This run uses the ASAP7 PDK with modified .lib files. The gates' delay, capacitance and power values were changed, so the results differ from those of the original ASAP7. The other PDK files (.lef, .gds, wire RC) are unchanged.

<file path="config.mk">
export PLATFORM = asap7
export DESIGN_NAME = instr_fetch
export DESIGN_NICKNAME = d
export VERILOG_FILES = /design/src/rtl/instr_fetch_pkg.sv /design/src/rtl/instr_fetch_timer.sv /design/src/rtl/instr_fetch.sv
export SDC_FILE = /design/constraint.sdc
export NUM_CORES = 1
export LEC_CHECK = 0
export BC_NLDM_LIB_FILES = /design/modified/asap7sc7p5t_AO_RVT_FF_nldm_211120.lib /design/modified/asap7sc7p5t_INVBUF_RVT_FF_nldm_220122.lib /design/modified/asap7sc7p5t_OA_RVT_FF_nldm_211120.lib /design/modified/asap7sc7p5t_SIMPLE_RVT_FF_nldm_211120.lib /design/modified/asap7sc7p5t_SEQ_RVT_FF_nldm_220123.lib
export BUFFER_PORTS_ARGS = -buffer_cell BUFx2_ASAP7_75t_R
export CAP_MARGIN = 20
export CORE_MARGIN = 3
export CORE_UTILIZATION = 45
export CORNER = BC
export DETAILED_ROUTE_END_ITERATION = 6
export PLACE_DENSITY = 0.74
export SYNTH_ARGS = -nofsm -noshare
export SYNTH_HDL_FRONTEND = slang
export SYNTH_SLANG_ARGS = --single-unit
export TNS_END_PERCENT = 5
</file>
<file path="constraint.sdc">
# times in ps, capacitances in fF
create_clock -name clk -period 140 [get_ports clk]
set_input_delay 7 -clock clk [delete_from_list [all_inputs] [get_ports clk]]
set_output_delay 7 -clock clk [all_outputs]
set_load 2 [all_outputs]
</file>
<file path="src/rtl/instr_fetch_pkg.sv">
// Purpose: shared types and defaults for the instruction-fetch sequencer, IR and control unit.
// Latency: n/a (declarations only).
// Backpressure: n/a (declarations only).
package instr_fetch_pkg;

  // Default instruction word / address geometry.
  localparam int unsigned IW_DEF      = 18;
  localparam int unsigned AW_DEF      = 12;
  localparam int unsigned OP_W        = 6;
  localparam logic [5:0]  HALT_OP_DEF = 6'h3F;
  localparam int unsigned TIMEOUT_DEF = 16;

  // Fetch sequencer states.
  typedef enum logic [2:0] {
    ST_IDLE = 3'd0,
    ST_REQ  = 3'd1,
    ST_LOAD = 3'd2,
    ST_HALT = 3'd3,
    ST_ERR  = 3'd4
  } fetch_state_t;

  // Counter width able to reach TIMEOUT-1; at least one bit so a disabled timer still elaborates.
  function automatic int unsigned timer_width(input int unsigned timeout);
    if (timeout <= 2) begin
      return 1;
    end
    return $clog2(timeout);
  endfunction

endpackage

</file>
<file path="src/rtl/instr_fetch_timer.sv">
// Purpose: loadable up-counter with clear/enable and a terminal-count flag for the fetch timeout.
// Latency: count updates one cycle after clr/ld/en; tc is decoded combinationally from the count.
// Backpressure: none; counts whenever enabled, tc is only meaningful to the caller while waiting.
module fetch_timer #(
  parameter int unsigned TIMEOUT = 16,
  parameter int unsigned CW      = 4
) (
  input  logic          clk,
  input  logic          rst,
  input  logic          clr,
  input  logic          en,
  input  logic          ld,
  input  logic [CW-1:0] ld_val,
  output logic          tc
);

  // Terminal value: the last waiting cycle before a timeout is declared.
  localparam logic [CW-1:0] TC_VAL = (TIMEOUT == 0) ? '0 : CW'(TIMEOUT - 1);

  logic [CW-1:0] count;

  // Counter register: clear wins over load, load wins over increment.
  always_ff @(posedge clk) begin
    if (rst || clr) begin
      count <= '0;
    end else if (ld) begin
      count <= ld_val;
    end else if (en) begin
      count <= count + 1'b1;
    end
  end

  // TIMEOUT of zero disables the flag entirely.
  always_comb begin
    tc = (TIMEOUT != 0) && (count == TC_VAL);
  end

endmodule

</file>
<file path="src/rtl/instr_fetch.sv">
// Purpose: fetch one instruction word at PC over a req/ack handshake and strobe it into the IR.
// Latency: fetch_start at t -> mem_req at t+1; ack at k -> ir_write_en/fetch_done at k+1, idle at k+2.
// Backpressure: holds mem_req/mem_addr until mem_ack; requests outside IDLE are dropped, not queued.
module instr_fetch
  import instr_fetch_pkg::*;
#(
  parameter int unsigned IW      = IW_DEF,
  parameter int unsigned AW      = AW_DEF,
  parameter logic [5:0]  HALT_OP = HALT_OP_DEF,
  parameter int unsigned TIMEOUT = TIMEOUT_DEF
) (
  input  logic          clk,
  input  logic          rst,
  input  logic          fetch_start,
  input  logic          jmp_en,
  input  logic [AW-1:0] jmp_addr,
  output logic          mem_req,
  output logic [AW-1:0] mem_addr,
  input  logic          mem_ack,
  input  logic [IW-1:0] mem_rdata,
  output logic          ir_write_en,
  output logic [IW-1:0] ir_data,
  output logic          fetch_done,
  output logic          busy,
  output logic          halted,
  output logic          err,
  output logic [AW-1:0] pc
);

  localparam int unsigned CW = timer_width(TIMEOUT);

  fetch_state_t  state_q;
  fetch_state_t  state_d;

  logic          mem_req_d;
  logic [AW-1:0] mem_addr_d;
  logic          ir_write_en_d;
  logic [IW-1:0] ir_data_d;
  logic          fetch_done_d;
  logic          busy_d;
  logic          halted_d;
  logic          err_d;
  logic [AW-1:0] pc_d;

  logic          tmr_clr;
  logic          tmr_en;
  logic          tmr_tc;
  logic          fetch_accept;
  logic          is_halt_op;

  // A fetch is only accepted while idle; everything else drops the request.
  assign fetch_accept = (state_q == ST_IDLE) && fetch_start;
  assign is_halt_op   = (ir_data[IW-1 -: OP_W] == HALT_OP);

  // The wait counter restarts on every accepted fetch and runs while the request is outstanding.
  assign tmr_clr = fetch_accept;
  assign tmr_en  = (state_q == ST_REQ);

  fetch_timer #(
    .TIMEOUT (TIMEOUT),
    .CW      (CW)
  ) u_fetch_timer (
    .clk    (clk),
    .rst    (rst),
    .clr    (tmr_clr),
    .en     (tmr_en),
    .ld     (1'b0),
    .ld_val ('0),
    .tc     (tmr_tc)
  );

  // State register.
  always_ff @(posedge clk) begin
    if (rst) begin
      state_q <= ST_IDLE;
    end else begin
      state_q <= state_d;
    end
  end

  // Next-state logic; HALT and ERR are absorbing until reset.
  always_comb begin
    state_d = state_q;
    case (state_q)
      ST_IDLE: if (fetch_start) state_d = ST_REQ;
      ST_REQ: begin
        if (mem_ack) begin
          state_d = ST_LOAD;
        end else if (tmr_tc) begin
          state_d = ST_ERR;
        end
      end
      ST_LOAD: state_d = is_halt_op ? ST_HALT : ST_IDLE;
      ST_HALT: state_d = ST_HALT;
      ST_ERR:  state_d = ST_ERR;
      default: state_d = ST_IDLE;
    endcase
  end

  // Next values of the registered outputs; status flags are decoded from the next state.
  always_comb begin
    pc_d       = pc;
    mem_addr_d = mem_addr;
    ir_data_d  = ir_data;
    case (state_q)
      ST_IDLE: begin
        if (jmp_en) begin
          pc_d = jmp_addr;
        end
        // A jump in the same cycle redirects this very fetch.
        if (fetch_start) begin
          mem_addr_d = jmp_en ? jmp_addr : pc;
        end
      end
      ST_REQ: begin
        if (mem_ack) begin
          ir_data_d = mem_rdata;
        end
      end
      ST_LOAD: begin
        // Natural AW-bit wrap from all-ones back to zero.
        pc_d = mem_addr + AW'(1);
      end
      default: begin
      end
    endcase
    mem_req_d     = (state_d == ST_REQ);
    ir_write_en_d = (state_d == ST_LOAD);
    fetch_done_d  = (state_d == ST_LOAD);
    busy_d        = (state_d == ST_REQ) || (state_d == ST_LOAD);
    halted_d      = (state_d == ST_HALT);
    err_d         = (state_d == ST_ERR);
  end

  // Output registers; reset aborts any fetch in flight without writing the IR.
  always_ff @(posedge clk) begin
    if (rst) begin
      mem_req     <= 1'b0;
      mem_addr    <= '0;
      ir_write_en <= 1'b0;
      ir_data     <= '0;
      fetch_done  <= 1'b0;
      busy        <= 1'b0;
      halted      <= 1'b0;
      err         <= 1'b0;
      pc          <= '0;
    end else begin
      mem_req     <= mem_req_d;
      mem_addr    <= mem_addr_d;
      ir_write_en <= ir_write_en_d;
      ir_data     <= ir_data_d;
      fetch_done  <= fetch_done_d;
      busy        <= busy_d;
      halted      <= halted_d;
      err         <= err_d;
      pc          <= pc_d;
    end
  end

endmodule
</file>
<file path="asap7_excerpts/config.mk">
# Some lines of asap7/config.mk
# A value set with ?= is a default, which the design's own settings replace.
export DONT_USE_CELLS          = *x1p*_ASAP7* *xp*_ASAP7*
export DONT_USE_CELLS          += SDF* ICG*
export IO_PLACER_H             ?= M4
export IO_PLACER_V             ?= M5
export PLACE_DENSITY ?= 0.60
export MIN_ROUTING_LAYER       ?= M2
export MIN_CLK_ROUTING_LAYER   ?= M4
export MAX_ROUTING_LAYER       ?= M7
</file>
<file path="asap7_excerpts/tech.lef">
# Some lines of asap7/lef/asap7_tech_1x_201209.lef
LAYER M2
  TYPE ROUTING ;
  DIRECTION HORIZONTAL ;
  WIDTH 0.018 ;
  PITCH 0.045 0.036 ;
END M2
LAYER M3
  TYPE ROUTING ;
  DIRECTION VERTICAL ;
  PITCH 0.036 ;
  WIDTH 0.018 ;
END M3
LAYER M4
  TYPE ROUTING ;
  DIRECTION HORIZONTAL ;
  PITCH 0.048 ;
  WIDTH 0.024 ;
END M4
LAYER M5
  TYPE ROUTING ;
  DIRECTION VERTICAL ;
  PITCH 0.048 ;
  WIDTH 0.024 ;
END M5
LAYER M6
  TYPE ROUTING ;
  DIRECTION HORIZONTAL ;
  PITCH 0.064 ;
  WIDTH 0.032 ;
END M6
LAYER M7
  TYPE ROUTING ;
  DIRECTION VERTICAL ;
  PITCH 0.064 ;
  WIDTH 0.032 ;
  TYPE ROUTING ;
  DIRECTION VERTICAL ;
END M7
# Some lines of asap7/lef/asap7sc7p5t_28_R_1x_220121a.lef
SITE asap7sc7p5t
  CLASS CORE ;
  SIZE 0.054 BY 0.270 ;
END asap7sc7p5t
</file>
<file path="asap7_excerpts/setRC.tcl">
# Some lines of asap7/setRC.tcl
# kohm/um and fF/um, for estimates until the routed wires are extracted.
set_layer_rc -layer M2 -resistance 4.62311E-02 -capacitance 1.84542E-01
set_layer_rc -layer M3 -resistance 3.63251E-02 -capacitance 1.53955E-01
set_layer_rc -layer M4 -resistance 2.03083E-02 -capacitance 1.89434E-01
set_layer_rc -layer M5 -resistance 1.93005E-02 -capacitance 1.71593E-01
set_layer_rc -layer M6 -resistance 1.18619E-02 -capacitance 1.76146E-01
set_layer_rc -layer M7 -resistance 1.25311E-02 -capacitance 1.47030E-01
set_wire_rc -signal -resistance 3.23151E-02 -capacitance 1.73323E-01
set_wire_rc -clock -resistance 5.13971E-02 -capacitance 1.44549E-01
</file>
<file path="asap7_excerpts/modified/cells.lib">
/* modified .lib (not the original values) */
/* An excerpt, not the whole library; the values are the modified ones that the flow read. It holds,
   for a selection of cell families, the type with the most total area after synthesis of run 1. It
   also covers part of the worst setup path after layout of run 1. Delay tables are given for some
   arcs of that path, cut to the rows and columns near its slews and loads. Of an arc's conditions,
   only those that set its delay on the path are kept. Further tables are examples, with their first
   few index points only. Units and nominal conditions, the same in each file, are given once.
   Everything else is left out. */
/* /design/modified/asap7sc7p5t_AO_RVT_FF_nldm_211120.lib (modified) */
library (asap7sc7p5t_AO_RVT_FF_nldm_211120) {
  delay_model : table_lookup;
  capacitive_load_unit (1,ff);
  leakage_power_unit : "1pW";
  time_unit : "1ps";
  voltage_unit : "1V";
  nom_voltage : 0.77;
  lu_table_template (delay_template_7x7_x1) {
    variable_1 : input_net_transition;
    variable_2 : total_output_net_capacitance;
  }
  cell (AO221x2_ASAP7_75t_R) {
    area : 0.16038;
    pin (Y) {
      direction : output;
      function : "(A1 * A2) + (B1 * B2) + (C)";
      max_capacitance : 92.16;
      timing () {
        related_pin : "C";
        timing_sense : positive_unate;
        timing_type : combinational;
        when : "(A1 * !A2 * B1 * !B2)";
        cell_fall (delay_template_7x7_x1) {
          index_1 ("5, 10");
          index_2 ("1.44, 2.88");
          values ( \
            "13.3153, 14.8503", \
            "13.9041, 15.4379" \
          );
        }
      }
    }
    pin (A1) {
      direction : input;
      capacitance : 0.450592;
      rise_capacitance : 0.444358;
      fall_capacitance : 0.450592;
    }
    pin (A2) {
      direction : input;
      capacitance : 0.420909;
      rise_capacitance : 0.419106;
      fall_capacitance : 0.420909;
    }
    pin (B1) {
      direction : input;
      capacitance : 0.490741;
      rise_capacitance : 0.490665;
      fall_capacitance : 0.490741;
    }
    pin (B2) {
      direction : input;
      capacitance : 0.461933;
      rise_capacitance : 0.461933;
      fall_capacitance : 0.457899;
    }
    pin (C) {
      direction : input;
      capacitance : 0.459238;
      rise_capacitance : 0.452964;
      fall_capacitance : 0.459238;
    }
  }
  cell (AOI211x1_ASAP7_75t_R) {
    area : 0.17496;
    leakage_power () {
      value : 97.8267;
    }
    pin (Y) {
      direction : output;
      function : "(!A1 * !B * !C) + (!A2 * !B * !C)";
      max_capacitance : 46.08;
    }
    pin (A1) {
      direction : input;
      capacitance : 0.787562;
      rise_capacitance : 0.780106;
      fall_capacitance : 0.787562;
    }
    pin (A2) {
      direction : input;
      capacitance : 0.85742;
      rise_capacitance : 0.843821;
      fall_capacitance : 0.85742;
    }
    pin (B) {
      direction : input;
      capacitance : 0.838563;
      rise_capacitance : 0.824535;
      fall_capacitance : 0.838563;
    }
    pin (C) {
      direction : input;
      capacitance : 0.911325;
      rise_capacitance : 0.911325;
      fall_capacitance : 0.909906;
    }
  }
}
/* /design/modified/asap7sc7p5t_INVBUF_RVT_FF_nldm_220122.lib (modified) */
library (asap7sc7p5t_INVBUF_RVT_FF_nldm_211120) {
  lu_table_template (delay_template_7x7_x1) {
    variable_1 : input_net_transition;
    variable_2 : total_output_net_capacitance;
  }
  power_lut_template (power_template_7x7_x1) {
    variable_1 : input_transition_time;
    variable_2 : total_output_net_capacitance;
  }
  cell (BUFx2_ASAP7_75t_R) {
    area : 0.0729;
    leakage_power () {
      value : 180.046;
    }
    pin (Y) {
      direction : output;
      function : "A";
      max_capacitance : 92.16;
      timing () {
        related_pin : "A";
        timing_sense : positive_unate;
        timing_type : combinational;
        cell_rise (delay_template_7x7_x1) {
          index_1 ("5, 10, 20");
          index_2 ("1.44, 2.88, 5.76");
          values ( \
            "8.08479, 9.54185, 12.1255", \
            "9.05625, 10.5096, 13.0949", \
            "10.7779, 12.2221, 14.8008" \
          );
        }
      }
      internal_power () {
        related_pin : "A";
        rise_power (power_template_7x7_x1) {
          index_1 ("5, 10, 20");
          index_2 ("1.44, 2.88, 5.76");
          values ( \
            "0.184752, 0.193183, 0.202132", \
            "0.179222, 0.186563, 0.195082", \
            "0.174526, 0.179655, 0.184219" \
          );
        }
      }
    }
    pin (A) {
      direction : input;
      capacitance : 0.502027;
      rise_capacitance : 0.502027;
      fall_capacitance : 0.501734;
    }
  }
  cell (INVx1_ASAP7_75t_R) {
    area : 0.04374;
    leakage_power () {
      value : 59.0353;
    }
    pin (Y) {
      direction : output;
      function : "!A";
      max_capacitance : 46.08;
      timing () {
        related_pin : "A";
        timing_sense : negative_unate;
        timing_type : combinational;
        cell_rise (delay_template_7x7_x1) {
          index_1 ("5, 10, 20");
          index_2 ("0.72, 1.44, 2.88");
          values ( \
            "2.57403, 3.55277, 5.4693", \
            "3.30653, 4.38621, 6.2941", \
            "4.34317, 5.7773, 8.03715" \
          );
        }
      }
    }
    pin (A) {
      direction : input;
      capacitance : 0.540136;
      rise_capacitance : 0.540106;
      fall_capacitance : 0.540136;
    }
  }
}
/* /design/modified/asap7sc7p5t_OA_RVT_FF_nldm_211120.lib (modified) */
library (asap7sc7p5t_OA_RVT_FF_nldm_211120) {
  lu_table_template (delay_template_7x7_x1) {
    variable_1 : input_net_transition;
    variable_2 : total_output_net_capacitance;
  }
  power_lut_template (power_template_7x7_x1) {
    variable_1 : input_transition_time;
    variable_2 : total_output_net_capacitance;
  }
  cell (OA211x2_ASAP7_75t_R) {
    area : 0.11664;
    leakage_power () {
      value : 190.075;
    }
    pin (Y) {
      direction : output;
      function : "(A1 * B * C) + (A2 * B * C)";
      max_capacitance : 92.16;
      timing () {
        related_pin : "A2";
        timing_sense : positive_unate;
        timing_type : combinational;
        cell_fall (delay_template_7x7_x1) {
          index_1 ("5, 10, 20");
          index_2 ("1.44, 2.88, 5.76");
          values ( \
            "20.0357, 22.5532, 26.6443", \
            "21.2018, 23.7092, 27.8058", \
            "23.955, 26.4628, 30.5144" \
          );
        }
      }
      internal_power () {
        related_pin : "C";
        when : "(!A1 * A2 * B)";
        rise_power (power_template_7x7_x1) {
          index_1 ("5, 10");
          index_2 ("1.44, 2.88");
          values ( \
            "0.249127, 0.25564", \
            "0.246817, 0.253109" \
          );
        }
      }
    }
    pin (A1) {
      direction : input;
      capacitance : 0.459991;
      rise_capacitance : 0.456143;
      fall_capacitance : 0.459991;
    }
    pin (A2) {
      direction : input;
      capacitance : 0.484856;
      rise_capacitance : 0.484557;
      fall_capacitance : 0.484856;
    }
    pin (B) {
      direction : input;
      capacitance : 0.371464;
      rise_capacitance : 0.371464;
      fall_capacitance : 0.365747;
    }
    pin (C) {
      direction : input;
      capacitance : 0.380172;
      rise_capacitance : 0.380172;
      fall_capacitance : 0.373271;
    }
  }
}
/* /design/modified/asap7sc7p5t_SIMPLE_RVT_FF_nldm_211120.lib (modified) */
library (asap7sc7p5t_SIMPLE_RVT_FF_nldm_250407) {
  lu_table_template (delay_template_7x7) {
    variable_1 : input_net_transition;
    variable_2 : total_output_net_capacitance;
  }
  cell (AND2x2_ASAP7_75t_R) {
    area : 0.08748;
    cell_leakage_power : 121.548;
    leakage_power () {
      value : 121.548;
    }
    pin (Y) {
      direction : output;
      function : "(A * B)";
      max_capacitance : 92.16;
      timing () {
        related_pin : "A";
        timing_sense : positive_unate;
        timing_type : combinational;
        cell_rise (delay_template_7x7) {
          index_1 ("5, 10, 20");
          index_2 ("1.44, 2.88, 5.76");
          values ( \
            "9.52887, 11.1605, 13.9751", \
            "10.1649, 11.795, 14.6058", \
            "11.3, 12.9387, 15.7579" \
          );
        }
      }
    }
    pin (A) {
      direction : input;
      capacitance : 0.429801;
      rise_capacitance : 0.429801;
      fall_capacitance : 0.421219;
    }
    pin (B) {
      direction : input;
      capacitance : 0.438528;
      rise_capacitance : 0.437866;
      fall_capacitance : 0.438528;
    }
  }
  cell (NAND2x1_ASAP7_75t_R) {
    area : 0.08748;
    cell_leakage_power : 178.176;
    leakage_power () {
      value : 178.176;
    }
    pin (Y) {
      direction : output;
      function : "(!A) + (!B)";
      max_capacitance : 46.08;
      timing () {
        related_pin : "A";
        timing_sense : negative_unate;
        timing_type : combinational;
        cell_rise (delay_template_7x7) {
          index_1 ("5, 10, 20");
          index_2 ("0.72, 1.44, 2.88");
          values ( \
            "6.2815, 7.90333, 11.0559", \
            "7.60912, 9.24064, 12.4147", \
            "9.95838, 11.8996, 15.1988" \
          );
        }
      }
    }
    pin (A) {
      direction : input;
      capacitance : 0.809235;
      rise_capacitance : 0.809235;
      fall_capacitance : 0.783983;
    }
    pin (B) {
      direction : input;
      capacitance : 0.810412;
      rise_capacitance : 0.809205;
      fall_capacitance : 0.810412;
    }
  }
  cell (NOR2x1_ASAP7_75t_R) {
    area : 0.08748;
    cell_leakage_power : 105.966;
    leakage_power () {
      value : 105.966;
    }
    pin (Y) {
      direction : output;
      function : "(!A * !B)";
      max_capacitance : 46.08;
      timing () {
        related_pin : "A";
        timing_sense : negative_unate;
        timing_type : combinational;
        cell_rise (delay_template_7x7) {
          index_1 ("5, 10");
          index_2 ("0.72, 1.44");
          values ( \
            "4.73646, 6.05516", \
            "5.58723, 6.94802" \
          );
        }
      }
    }
    pin (A) {
      direction : input;
      capacitance : 0.81708;
      rise_capacitance : 0.789563;
      fall_capacitance : 0.81708;
    }
    pin (B) {
      direction : input;
      capacitance : 0.828143;
      rise_capacitance : 0.828143;
      fall_capacitance : 0.826673;
    }
  }
  cell (OR3x1_ASAP7_75t_R) {
    area : 0.08748;
    cell_leakage_power : 177.648;
    leakage_power () {
      value : 177.648;
    }
    pin (Y) {
      direction : output;
      function : "(A) + (B) + (C)";
      max_capacitance : 46.08;
    }
    pin (A) {
      direction : input;
      capacitance : 0.601399;
      rise_capacitance : 0.601399;
      fall_capacitance : 0.60027;
    }
    pin (B) {
      direction : input;
      capacitance : 0.564132;
      rise_capacitance : 0.553343;
      fall_capacitance : 0.564132;
    }
    pin (C) {
      direction : input;
      capacitance : 0.594567;
      rise_capacitance : 0.58251;
      fall_capacitance : 0.594567;
    }
  }
  cell (OR4x1_ASAP7_75t_R) {
    area : 0.10206;
    pin (Y) {
      direction : output;
      function : "(A) + (B) + (C) + (D)";
      max_capacitance : 46.08;
      timing () {
        related_pin : "B";
        timing_sense : positive_unate;
        timing_type : combinational;
        cell_fall (delay_template_7x7) {
          index_1 ("10, 20");
          index_2 ("0.72, 1.44");
          values ( \
            "23.2047, 25.9076", \
            "25.2166, 27.9128" \
          );
        }
      }
    }
    pin (A) {
      direction : input;
      capacitance : 0.604376;
      rise_capacitance : 0.604376;
      fall_capacitance : 0.60295;
    }
    pin (B) {
      direction : input;
      capacitance : 0.564553;
      rise_capacitance : 0.553972;
      fall_capacitance : 0.564553;
    }
    pin (C) {
      direction : input;
      capacitance : 0.563347;
      rise_capacitance : 0.551693;
      fall_capacitance : 0.563347;
    }
    pin (D) {
      direction : input;
      capacitance : 0.580008;
      rise_capacitance : 0.567336;
      fall_capacitance : 0.580008;
    }
  }
  cell (OR4x2_ASAP7_75t_R) {
    area : 0.11664;
    pin (Y) {
      direction : output;
      function : "(A) + (B) + (C) + (D)";
      max_capacitance : 92.16;
      timing () {
        related_pin : "D";
        timing_sense : positive_unate;
        timing_type : combinational;
        cell_fall (delay_template_7x7) {
          index_1 ("5, 10, 20, 40");
          index_2 ("2.88, 5.76");
          values ( \
            "32.79, 37.7199", \
            "33.5478, 38.4736", \
            "34.9249, 39.8541", \
            "37.4, 42.334" \
          );
        }
      }
    }
    pin (A) {
      direction : input;
      capacitance : 0.604397;
      rise_capacitance : 0.604397;
      fall_capacitance : 0.603341;
    }
    pin (B) {
      direction : input;
      capacitance : 0.564852;
      rise_capacitance : 0.554091;
      fall_capacitance : 0.564852;
    }
    pin (C) {
      direction : input;
      capacitance : 0.562748;
      rise_capacitance : 0.551528;
      fall_capacitance : 0.562748;
    }
    pin (D) {
      direction : input;
      capacitance : 0.579338;
      rise_capacitance : 0.566732;
      fall_capacitance : 0.579338;
    }
  }
  cell (XNOR2x2_ASAP7_75t_R) {
    area : 0.16038;
    cell_leakage_power : 390.543;
    leakage_power () {
      value : 390.543;
    }
    pin (Y) {
      direction : output;
      function : "(A * B) + (!A * !B)";
      max_capacitance : 92.16;
      timing () {
        related_pin : "A";
        timing_sense : non_unate;
        timing_type : combinational;
        cell_rise (delay_template_7x7) {
          index_1 ("5, 10");
          index_2 ("1.44, 2.88, 5.76");
          values ( \
            "14.3074, 15.8719, 18.6807", \
            "15.1046, 16.6728, 19.4788" \
          );
        }
      }
    }
    pin (A) {
      direction : input;
      capacitance : 0.876614;
      rise_capacitance : 0.871422;
      fall_capacitance : 0.876614;
    }
    pin (B) {
      direction : input;
      capacitance : 0.821615;
      rise_capacitance : 0.821615;
      fall_capacitance : 0.743756;
    }
  }
}
/* /design/modified/asap7sc7p5t_SEQ_RVT_FF_nldm_220123.lib (modified) */
library (asap7sc7p5t_SEQ_RVT_FF_nldm_220123) {
  lu_table_template (delay_template_7x7) {
    variable_1 : input_net_transition;
    variable_2 : total_output_net_capacitance;
  }
  power_lut_template (passive_power_template_7x1) {
    variable_1 : input_transition_time;
  }
  cell (DFFHQNx1_ASAP7_75t_R) {
    area : 0.2916;
    leakage_power () {
      value : 447.573;
    }
    pin (QN) {
      direction : output;
      function : "IQN";
      max_capacitance : 46.08;
      timing () {
        related_pin : "CLK";
        timing_sense : non_unate;
        timing_type : rising_edge;
        cell_fall (delay_template_7x7) {
          index_1 ("5, 10, 20");
          index_2 ("0.72, 1.44, 2.88");
          values ( \
            "30.6099, 33.9995, 39.4872", \
            "32.0587, 35.4512, 40.9402", \
            "34.6379, 38.0314, 43.5147" \
          );
        }
      }
    }
    pin (CLK) {
      direction : input;
      capacitance : 0.438488;
      rise_capacitance : 0.434657;
      fall_capacitance : 0.438488;
      internal_power () {
        when : "(!D * !QN)";
        fall_power (passive_power_template_7x1) {
          index_1 ("5, 10, 20");
          values ( \
            "0.525555, 0.521313, 0.517537" \
          );
        }
      }
    }
    pin (D) {
      direction : input;
      capacitance : 0.521934;
      rise_capacitance : 0.521934;
      fall_capacitance : 0.520175;
    }
    ff (IQN,IQNN) {
      clocked_on : "CLK";
      next_state : "!D";
    }
  }
}
</file>
# results with the modified .lib
## Word level (Yosys, flattened, before mapping)

Index checks and enable logic that the tools add are counted.

- Bits in registers: 54
- Input bits: 35
- Output and inout bits: 48
- Word-level logic and storage cells: 36

- $add $sub $neg: 2
- Equality and inequality tests: 10
- Mux-type cells: 7
- Reduce and logical (&&, ||, !) cells: 7

Operators with widths:

| cell | count |
|---|---|
| case mux 12 bit (2 select lines) | 1 |
| case mux 3 bit (5 select lines) | 1 |
| adder 12 x 1 -> 12 bit, second input constant | 1 |
| == test 3 x 2 -> 1 bit, second input constant | 4 |
| two-way mux 12 bit | 1 |
| two-way mux 3 bit | 3 |
| == test 3 x 1 -> 1 bit, second input constant | 2 |
| == test 3 bit, second input constant | 2 |
| == test 6 bit, second input constant | 1 |
| adder 4 x 1 -> 4 bit, second input constant | 1 |
| == test 4 bit, second input constant | 1 |
| AND reduction 2 bit | 2 |
| zero test 3 bit | 1 |
| logical OR 1 bit | 2 |
| two-way mux 2 bit | 1 |
| nonzero test 2 bit | 1 |
| logical AND 1 bit | 1 |

## Depth between registers and ports, before layout

Gate-level depths: netlist of run 1.

- Word-level depth: 6
- Gate-level depth with buffers: 8
- Gate-level depth less buffers: 4

## Modules after synthesis

From an unflattened synthesis of run 1, not the netlist that was laid out.

- Cells, all modules: 331
- Area, all modules: 40.445 um^2

Modules (own cells, without submodules):

| module | times used | cells each | area each (um^2) | seq. area each (um^2) |
|---|---|---|---|---|
| instr_fetch | 1 | 301 | 36.917 | 14.288 |
| fetch_timer | 1 | 30 | 3.528 | 1.166 |

## Worst setup path before layout of run 1

OpenSTA, ideal clock, no wires.

- Path kind: reg-to-reg
- Start: register mem_addr[0]
- End: register pc[11]
- Setup time: 4.7 ps
- Data arrival time: 144.2 ps
- Data required time: 135.3 ps
- Path slack: -8.9 ps
- Cell stages (with the launch flop): 5
- Path buffers: 0
- Clock period less this slack: 148.9 ps
- Cells stage by stage: DFFHQNx1 OR4x2 OR4x1 OA211x2 AO221x2

- Cells in the longest elaborated chain, start to end: 2

Ends and longest elaborated chain:

| element | line | RTL |
|---|---|---|
| start: declaration | instr_fetch.sv:18 | `output logic [AW-1:0] mem_addr,` |
| start signal: assignment | instr_fetch.sv:149 | `mem_addr <= mem_addr_d;` |
| adder 12 x 1 -> 12 bit | instr_fetch.sv:122 | `pc_d = mem_addr + AW'(1);` |
| case mux 12 bit (2 select lines) | instr_fetch.sv:105 | `case (state_q)` |
| end signal: assignment | instr_fetch.sv:156 | `pc <= pc_d;` |
| end: declaration | instr_fetch.sv:27 | `output logic [AW-1:0] pc` |

Every way passes these cells.
A chain may end at the register's enable or synchronous reset.

## Worst setup path in the final report of run 1

Ends and elaborated chain as after synthesis.

## Cells and area after synthesis of run 1, for the excerpt's cell types

Cells by type:

| cell | count | area (um^2) |
|---|---|---|
| DFFHQNx1 | 53 | 15.455 |
| OA211x2 | 31 | 3.616 |
| BUFx2 | 40 | 2.916 |
| NAND2x1 | 33 | 2.887 |
| INVx1 | 57 | 2.493 |
| AOI211x1 | 11 | 1.925 |
| XNOR2x2 | 7 | 1.123 |
| AND2x2 | 11 | 0.962 |
| OR3x1 | 7 | 0.612 |
| NOR2x1 | 6 | 0.525 |
| OR4x1 | 5 | 0.510 |
| AO221x2 | 1 | 0.160 |
| OR4x2 | 1 | 0.117 |
| types not in the excerpt (19) | 50 | 5.657 |
| total | 313 | 38.958 |

## Worst setup path after layout of run 1, arc by arc

Extracted parasitics: loads include the wires, and delays are computed at the effective capacitance, not at the whole load.

- Path kind: reg-to-reg
- Launch clock arrival: 24.6 ps

Arcs:

| cell | timing arc | transitions | input wire delay (ps) | input slew (ps) | fanout | output load (fF) | arc delay (ps) |
|---|---|---|---|---|---|---|---|
| DFFHQNx1 | CLK to QN | rise to fall | 0.0 | 19.8 | 2 | 1.25 | 37.1 |
| OR4x2 | D to Y | fall to fall | 0.1 | 15.3 | 6 | 4.42 | 36.6 |
| OR4x1 | B to Y | fall to fall | 0.8 | 19.9 | 2 | 1.22 | 27.0 |
| OA211x2 | A2 to Y | fall to fall | 0.1 | 12.0 | 1 | 0.69 | 20.4 |
| AO221x2 | C to Y | fall to fall | 0.1 | 8.4 | 1 | 0.67 | 12.9 |

- Data arrival time: 159.7 ps
- Data required time: 162.8 ps
- Path slack: 3.1 ps

# results with the modified .lib
==> out/metrics.csv, run 1 <==
stage,metric,value,unit
sta,clock_skew,2.44,ps
route,detail_route.vias_per_cell,6.18,
power,power_per_cell_area,20500,mW/mm^2
logic_synthesis,synth-async-reset-ratio,0,
logic_synthesis,synth_comb_area_leader,compound AO/OA/AOI/OAI gates,
route,num_vias,3120,
sta,tightest_slew,49.3,ps
run,maxCapViolations,0,
power,irDropWorstVdd,7.04,mV
min_path,hp-class,primary input to flop,
global_route,gr-total-overflow,0,
route,drc,0,
route,drt_iter0_markers,88,
critical_path,worstSetupPathType,flop to flop,
route,wl_per_cell,1.94,um
final_layout,diodes,0,
status,status,finished clean,
die,fp.dieW,15.3,um
critical_path,r2r_slack,3,ps
sta,fin_crit,137,ps
clocking,cts_tree,built,
clocking,cts_num_sinks,53,
route,dr_wl_m3,442,um
final_layout,drive_above_1_share,0.535,
place,dpl.hpwl,749,um
route,wl_m2,322,um
logic_synthesis,synth-simple-area-share,0.184,
sta,hold_viol_final,0,
logic_synthesis,synth_nets,348,
power,p_leak,70.9,nW
clocking,h-tree-depth,2,
route,final_antenna_net_count,0,
logic_synthesis,synth_compound_area_frac,0.245,
die,die_y,15.3,um
clocking,cts.clk_slew.worst_paths,20,ps
critical_path,timing.rr.start,mem_addr[0],
clocking,cts_root_buf,BUFx2,
sta,fmax,7.31,GHz
logic_synthesis,syn_area,39.0,sq um
critical_path,critical_path.startpoint_type,flop,
clocking,cts_buffers,5,
global_route,grt_usage,0.0497,
global_route,grt_pass1_vias,2880,
route,wl_m4,132,um
place,numPortBuffers,82,
sta,hold_slack,1.92,ps
logic_synthesis,ys_warn_count,1,
route,finalWirelength,978,um
clocking,clk_latency,25,ps
sta,rsz0062_at_grt,no,
sta,finalCritPeriodShare,0.978,
min_path,holdPathStages,3,
sta,relSlewSlack,0.846,
final_layout,mostFrequentLayoutCells,"141 x BUFx2, 57 x INVx1, 53 x DFFHQNx1, 33 x NAND2x1, 31 x OA211x2",
logic_synthesis,synth-xor-area-share,0.0329,
final_layout,final_core_util,0.615,
logic_synthesis,seq_area_frac_synth,0.397,
min_path,min_from,mem_rdata[4],
critical_path,reg2reg_to,pc[11],
clocking,cts_resized,0,
logic_synthesis,synth-main-ff-cell,DFFHQNx1,
critical_path,worstPathRequired,163,ps
logic_synthesis,syn-instance-count,313,
logic_synthesis,ys_types,32,
critical_path,worstPathArrival,160,ps
final_layout,synthToLayoutAreaGrowth,29.9,%
critical_path,worstRegToRegCells,4,
sta,finalSetupViolations,0,
sta,finalMaxSlewViolations,0,
critical_path,critPathCaptureType,flop,
final_layout,nets,473,
logic_synthesis,ys_ff_latch,53,
die,core-area,82.3,sq um
final_layout,layout_commonest_cell,BUFx2,
logic_synthesis,syn_area_per_cell,0.124,sq um
route,dr.pass1.iters,4,
logic_synthesis,synthAdderAreaFrac,0,
place,gp_congestion,0.542,
die,die_area,234,sq um
die,ios,83,
die,rows,33,
global_route,grt_start_max_net_pins,38,
die,start_util,0.474,
global_route,grt_pass1_wl,1480,um
min_path,holdPathEnd,ir_data[4],
critical_path,crit_fanout,6,
clocking,clk_path_buf_depth,2,
## through the flow
stage                     setup WS [ps]  cell area, sq um  power, mW  setup TNS (ps)  instances
final                              3.12              50.6       1.04               0        505
after global placement             2.71              45.7      0.775               0        440
after floorplan                   -8.86              39.0      0.696           -42.7        313
after CTS                          1.39              49.5       1.04               0        491
after detailed placement          0.865              45.7      0.777               0        440
after global routing               1.24              50.6       1.08               0        505
## what timing repair did
| action | 4_1_cts | 5_1_grt |
|---|---|---|
| setup endpoints to repair | 0 | 3 |
| hold endpoints to repair | 50 | 11 |
| hold buffers | 43 | 11 |
| setup buffers | 0 | 3 |
## report_power, final
part / internal (mW) / switching [mW] / total [mW]
Clock: 0.0865 / 0.161 / 0.248
Sequential: 0.451 / 0.0254 / 0.476
Combinational: 0.164 / 0.149 / 0.313
Total: 0.701 / 0.336 / 1.04
## cell usage after synthesis, types with 4 or more instances
cell      number  area share
AND2x2        11       0.025
AND3x1         4      0.0090
AO32x1         9       0.027
AOI211x1      11       0.049
BUFx2         40       0.075
DFFHQNx1      53        0.40
INVx1         57       0.064
NAND2x1       33       0.074
NOR2x1         6       0.013
OA211x2       31       0.093
OA21x2         6       0.016
OR2x2          6       0.013
OR3x1          7       0.016
OR4x1          5       0.013
XNOR2x2        7       0.029
## critical path, stage by stage, from the launching register on
cell and delay [ps]:
DFFHQNx1 37, OR4x2 37, OR4x1 27, OA211x2 20
AO221x2 13
## cell families (layout without fill, tap and decap cells)
logic type      after synthesis  after routing
xor+xnor                      8              8
compound gates               75             75
simple gates                 79             79
buf+inv                      98            224
flops                        53             53
## worst max path at each step
stage | start | endpoint | cells past startpoint
2_1_floorplan | mem_addr[0] | pc[11] | 4
6_report | mem_addr[0] | pc[11] | 4
3_5_place_dp | mem_addr[3] | pc[6] | 4
5_1_grt | mem_addr[0] | pc[6] | 4
4_1_cts | mem_addr[3] | pc[11] | 4
3_3_place_gp | mem_addr[3] | pc[6] | 4
## flip-flops by register name, indices dropped and copies added (netlist names)
| name | flops |
|---|---|
| pc | 12 |
| mem_req | 1 |
| fetch_done | 1 |
| busy | 1 |
| u_fetch_timer.count | 4 |
| halted | 1 |
| mem_addr | 12 |
| state_q | 3 |
| ir_data | 18 |
## layout make-up
cell class	instances	area, sq um
clock buffer	6	0.598
fill	430	31.7
sequential	53	15.5
clock inverter	2	0.146
multi-input combinational	162	18.0
timing repair buffer	159	12.0
inverter	57	2.49
tap	66	1.92
## per-layer routing
layer	vias up	share of wire	track usage
M7	-	0	0
M4	56	0.13	0.0327
M1	1273	-	-
M3	185	0.45	0.0964
M6	0	0	0
M2	1606	0.33	0.0919
M5	0	0.083	0.0231
(Power assumes the default switching activity.)
==> run 2: changes to the inputs <==
--- a/config.mk
+++ b/config.mk
@@ -5,6 +5,7 @@
 export SDC_FILE = /design/constraint.sdc
 export NUM_CORES = 1
 export LEC_CHECK = 0
+export ABC_AREA = 1
 export BC_NLDM_LIB_FILES = /design/modified/asap7sc7p5t_AO_RVT_FF_nldm_211120.lib /design/modified/asap7sc7p5t_INVBUF_RVT_FF_nldm_220122.lib /design/modified/asap7sc7p5t_OA_RVT_FF_nldm_211120.lib /design/modified/asap7sc7p5t_SIMPLE_RVT_FF_nldm_211120.lib /design/modified/asap7sc7p5t_SEQ_RVT_FF_nldm_220123.lib
 export BUFFER_PORTS_ARGS = -buffer_cell BUFx2_ASAP7_75t_R
 export CAP_MARGIN = 20
@@ -12,7 +13,7 @@
 export CORE_UTILIZATION = 45
 export CORNER = BC
 export DETAILED_ROUTE_END_ITERATION = 6
-export PLACE_DENSITY = 0.74
+export PLACE_DENSITY = 0.73
 export SYNTH_ARGS = -nofsm -noshare
 export SYNTH_HDL_FRONTEND = slang
 export SYNTH_SLANG_ARGS = --single-unit
# results with the modified .lib
==> out/metrics.csv, run 2 <==
stage,metric,value,unit
logic_synthesis,ys_ff_latch,53,
die,die_y,15.7,um
power,power.total,1.06,mW
critical_path,worstPathRequired,158,ps
logic_synthesis,synth_nets,379,
logic_synthesis,synth-xor-area-share,0.00793,
critical_path,crit_fanout,37,
place,dpl.hpwl,770,um
final_layout,largest_reg_flops,18,
sta,finalMaxSlewViolations,0,
critical_path,worstPathArrival,144,ps
power,p_leak,67.7,nW
critical_path,worstRegToRegCells,6,
critical_path,cpPeakStageDelay,47,ps
final_layout,nets,538,
route,drc,0,
logic_synthesis,syn_area,42.3,sq um
min_path,min_from,fetch_start,
clocking,clk_latency,25,ps
sta,fin_setup_tns,0,ps
critical_path,path_cells,AND3x4 > AND2x4 > INVx4 > OAI21x1 > BUFx2 > AOI21x1,
sta,fmax,7.92,GHz
logic_synthesis,post-synth-top-count-cell,INVx1,
place,gp_congestion,0.521,
critical_path,cpMaxStageDelayCell,DFFHQNx1,
logic_synthesis,syn-instance-count,344,
logic_synthesis,syn_area_per_cell,0.123,sq um
global_route,grt_start_max_net_pins,38,
logic_synthesis,ys_types,28,
critical_path,r2r_slack,14,ps
sta,tightest_slew,64.1,ps
clocking,cts_resized,0,
die,start_util,0.463,
clocking,cts_tree,built,
logic_synthesis,synth_top_area_cell,DFFHQNx1,
die,core-area,91.3,sq um
global_route,grt_pass1_wl,1540,um
logic_synthesis,synth_compound_area_frac,0.305,
place,numPortBuffers,82,
critical_path,worstSetupPathType,flop to flop,
logic_synthesis,synth-simple-area-share,0.183,
sta,rsz0062_at_grt,no,
route,final_antenna_net_count,0,
final_layout,drive_above_1_share,0.390,
clocking,h-tree-depth,2,
clocking,cts_root_buf,BUFx2,
logic_synthesis,synth-main-ff-cell,DFFHQNx1,
min_path,holdPathStages,5,
clocking,clk_path_buf_depth,2,
global_route,grt_pass1_vias,3235,
min_path,hp-class,primary input to flop,
status,status,finished clean,
final_layout,top_register,ir_data,
logic_synthesis,synth_comb_area_leader,compound AO/OA/AOI/OAI gates,
logic_synthesis,seq_area_frac_synth,0.366,
final_layout,diodes,0,
route,detail_route.vias_per_cell,5.62,
die,die_area,246,sq um
sta,fin_crit,126,ps
route,dr.pass1.iters,2,
final_layout,mostFrequentLayoutCells,"171 x BUFx2, 80 x INVx1, 53 x DFFHQNx1, 46 x NOR2x1, 42 x AOI21x1",
route,num_vias,3222,
clocking,cts.clk_slew.worst_paths,20,ps
sta,clock_skew,3.16,ps
critical_path,critical_path.startpoint_type,flop,
sta,hold_viol_final,0,
global_route,grt_usage,0.0486,
logic_synthesis,yosys-top-cells-count,"80 x INVx1, 53 x DFFHQNx1, 46 x NOR2x1",
final_layout,synthToLayoutAreaGrowth,31.3,%
die,ios,83,
route,finalWirelength,990,um
route,drt_iter0_markers,41,
final_layout,layout_commonest_cell,BUFx2,
power,irDropWorstVdd,5.91,mV
sta,finalSetupViolations,0,
die,rows,35,
logic_synthesis,yosysTopAreaCellShare,0.366,
logic_synthesis,synth-async-reset-ratio,0,
clocking,cts_num_sinks,53,
sta,relSlewSlack,0.800,
power,power_per_cell_area,19100,mW/mm^2
clocking,postCtsSetupBuffers,0,
logic_synthesis,ys_warn_count,1,
global_route,gr-total-overflow,0,
critical_path,critPathCaptureType,flop,
critical_path,reg2reg_to,ir_data[4],
clocking,cts_hold_buf,83,
die,fp.dieW,15.7,um
logic_synthesis,synth_area_leaders,"DFFHQNx1 37%, AOI21x1 12%, NOR2x1 9.5%, INVx1 8.3%, AOI211x1 5.4%",
route,wl_per_cell,1.73,um
final_layout,top_regs,"ir_data (18), mem_addr (12), pc (12)",
min_path,holdPathEnd,u_fetch_timer.count[3],
clocking,cts_buffers,5,
sta,finalCritPeriodShare,0.902,
logic_synthesis,synthAdderAreaFrac,0,
critical_path,timing.rr.start,state_q[1],
run,maxCapViolations,0,
-- run 2: layout make-up --
type                       count  area [sq um]
fill                         501          35.9
multi-input combinational    188          20.9
sequential                    53          15.5
timing repair buffer         169          12.4
inverter                      86          3.95
tap                           70          2.04
clock buffer                   6         0.598
clock inverter                 1        0.0729
-- run 2: power breakdown --
part           internal [mW]  leakage (nW)  switching (mW)
Combinational          0.152          41.1           0.188
Sequential             0.450          25.6          0.0284
Clock                 0.0832          1.01           0.156
Total                  0.685          67.7           0.372
-- run 2: how the worst max path moves through the flow --
stage	slack, ps	end	start
2_1_floorplan	31	ir_data[10]	state_q[2]
3_3_place_gp	25	pc[1]	state_q[2]
3_5_place_dp	23	pc[1]	state_q[2]
4_1_cts	20	ir_data[4]	state_q[2]
5_1_grt	13	ir_data[4]	state_q[1]
6_report	14	ir_data[4]	state_q[1]
-- run 2: kinds of logic (layout without fill, tap and decap cells) --
logic type      count (synthesis)  count (layout)
compound gates                107             107
xor+xnor                        2               2
buf+inv                       103             262
flops                          53              53
simple gates                   79              79
-- run 2: critical path: cells and delay by family, from the launching register on --
family	cells	cell delay (ps)
flip-flops	1	47
AND/OR/NAND/NOR	2	29
buffers and inverters	2	19
AO/OA/AOI/OAI	2	13
-- run 2: through the flow --
stage | cell area [sq um] | setup slack (ps) | cells | util | hold slack [ps]
after floorplan | 42.3 | 31.4 | 344 | - | 4.05
after global placement | 48.7 | 24.8 | 482 | 0.533 | 13.5
after detailed placement | 48.7 | 22.7 | 482 | 0.533 | 13.3
after CTS | 55.4 | 19.7 | 572 | 0.607 | 0.263
after global routing | 55.5 | 13.4 | 573 | 0.607 | 0.0600
final | 55.5 | 13.7 | 573 | 0.607 | 0.501
-- run 2: metal layers --
layer / vias to the layer above / track usage / routed length (um)
M1: 1386 / - / -
M2: 1656 / 0.0848 / 330
M3: 139 / 0.0934 / 446
M4: 41 / 0.0447 / 163
M5: 0 / 0.0157 / 50
M6: 0 / 0 / 0
M7: - / 0 / 0
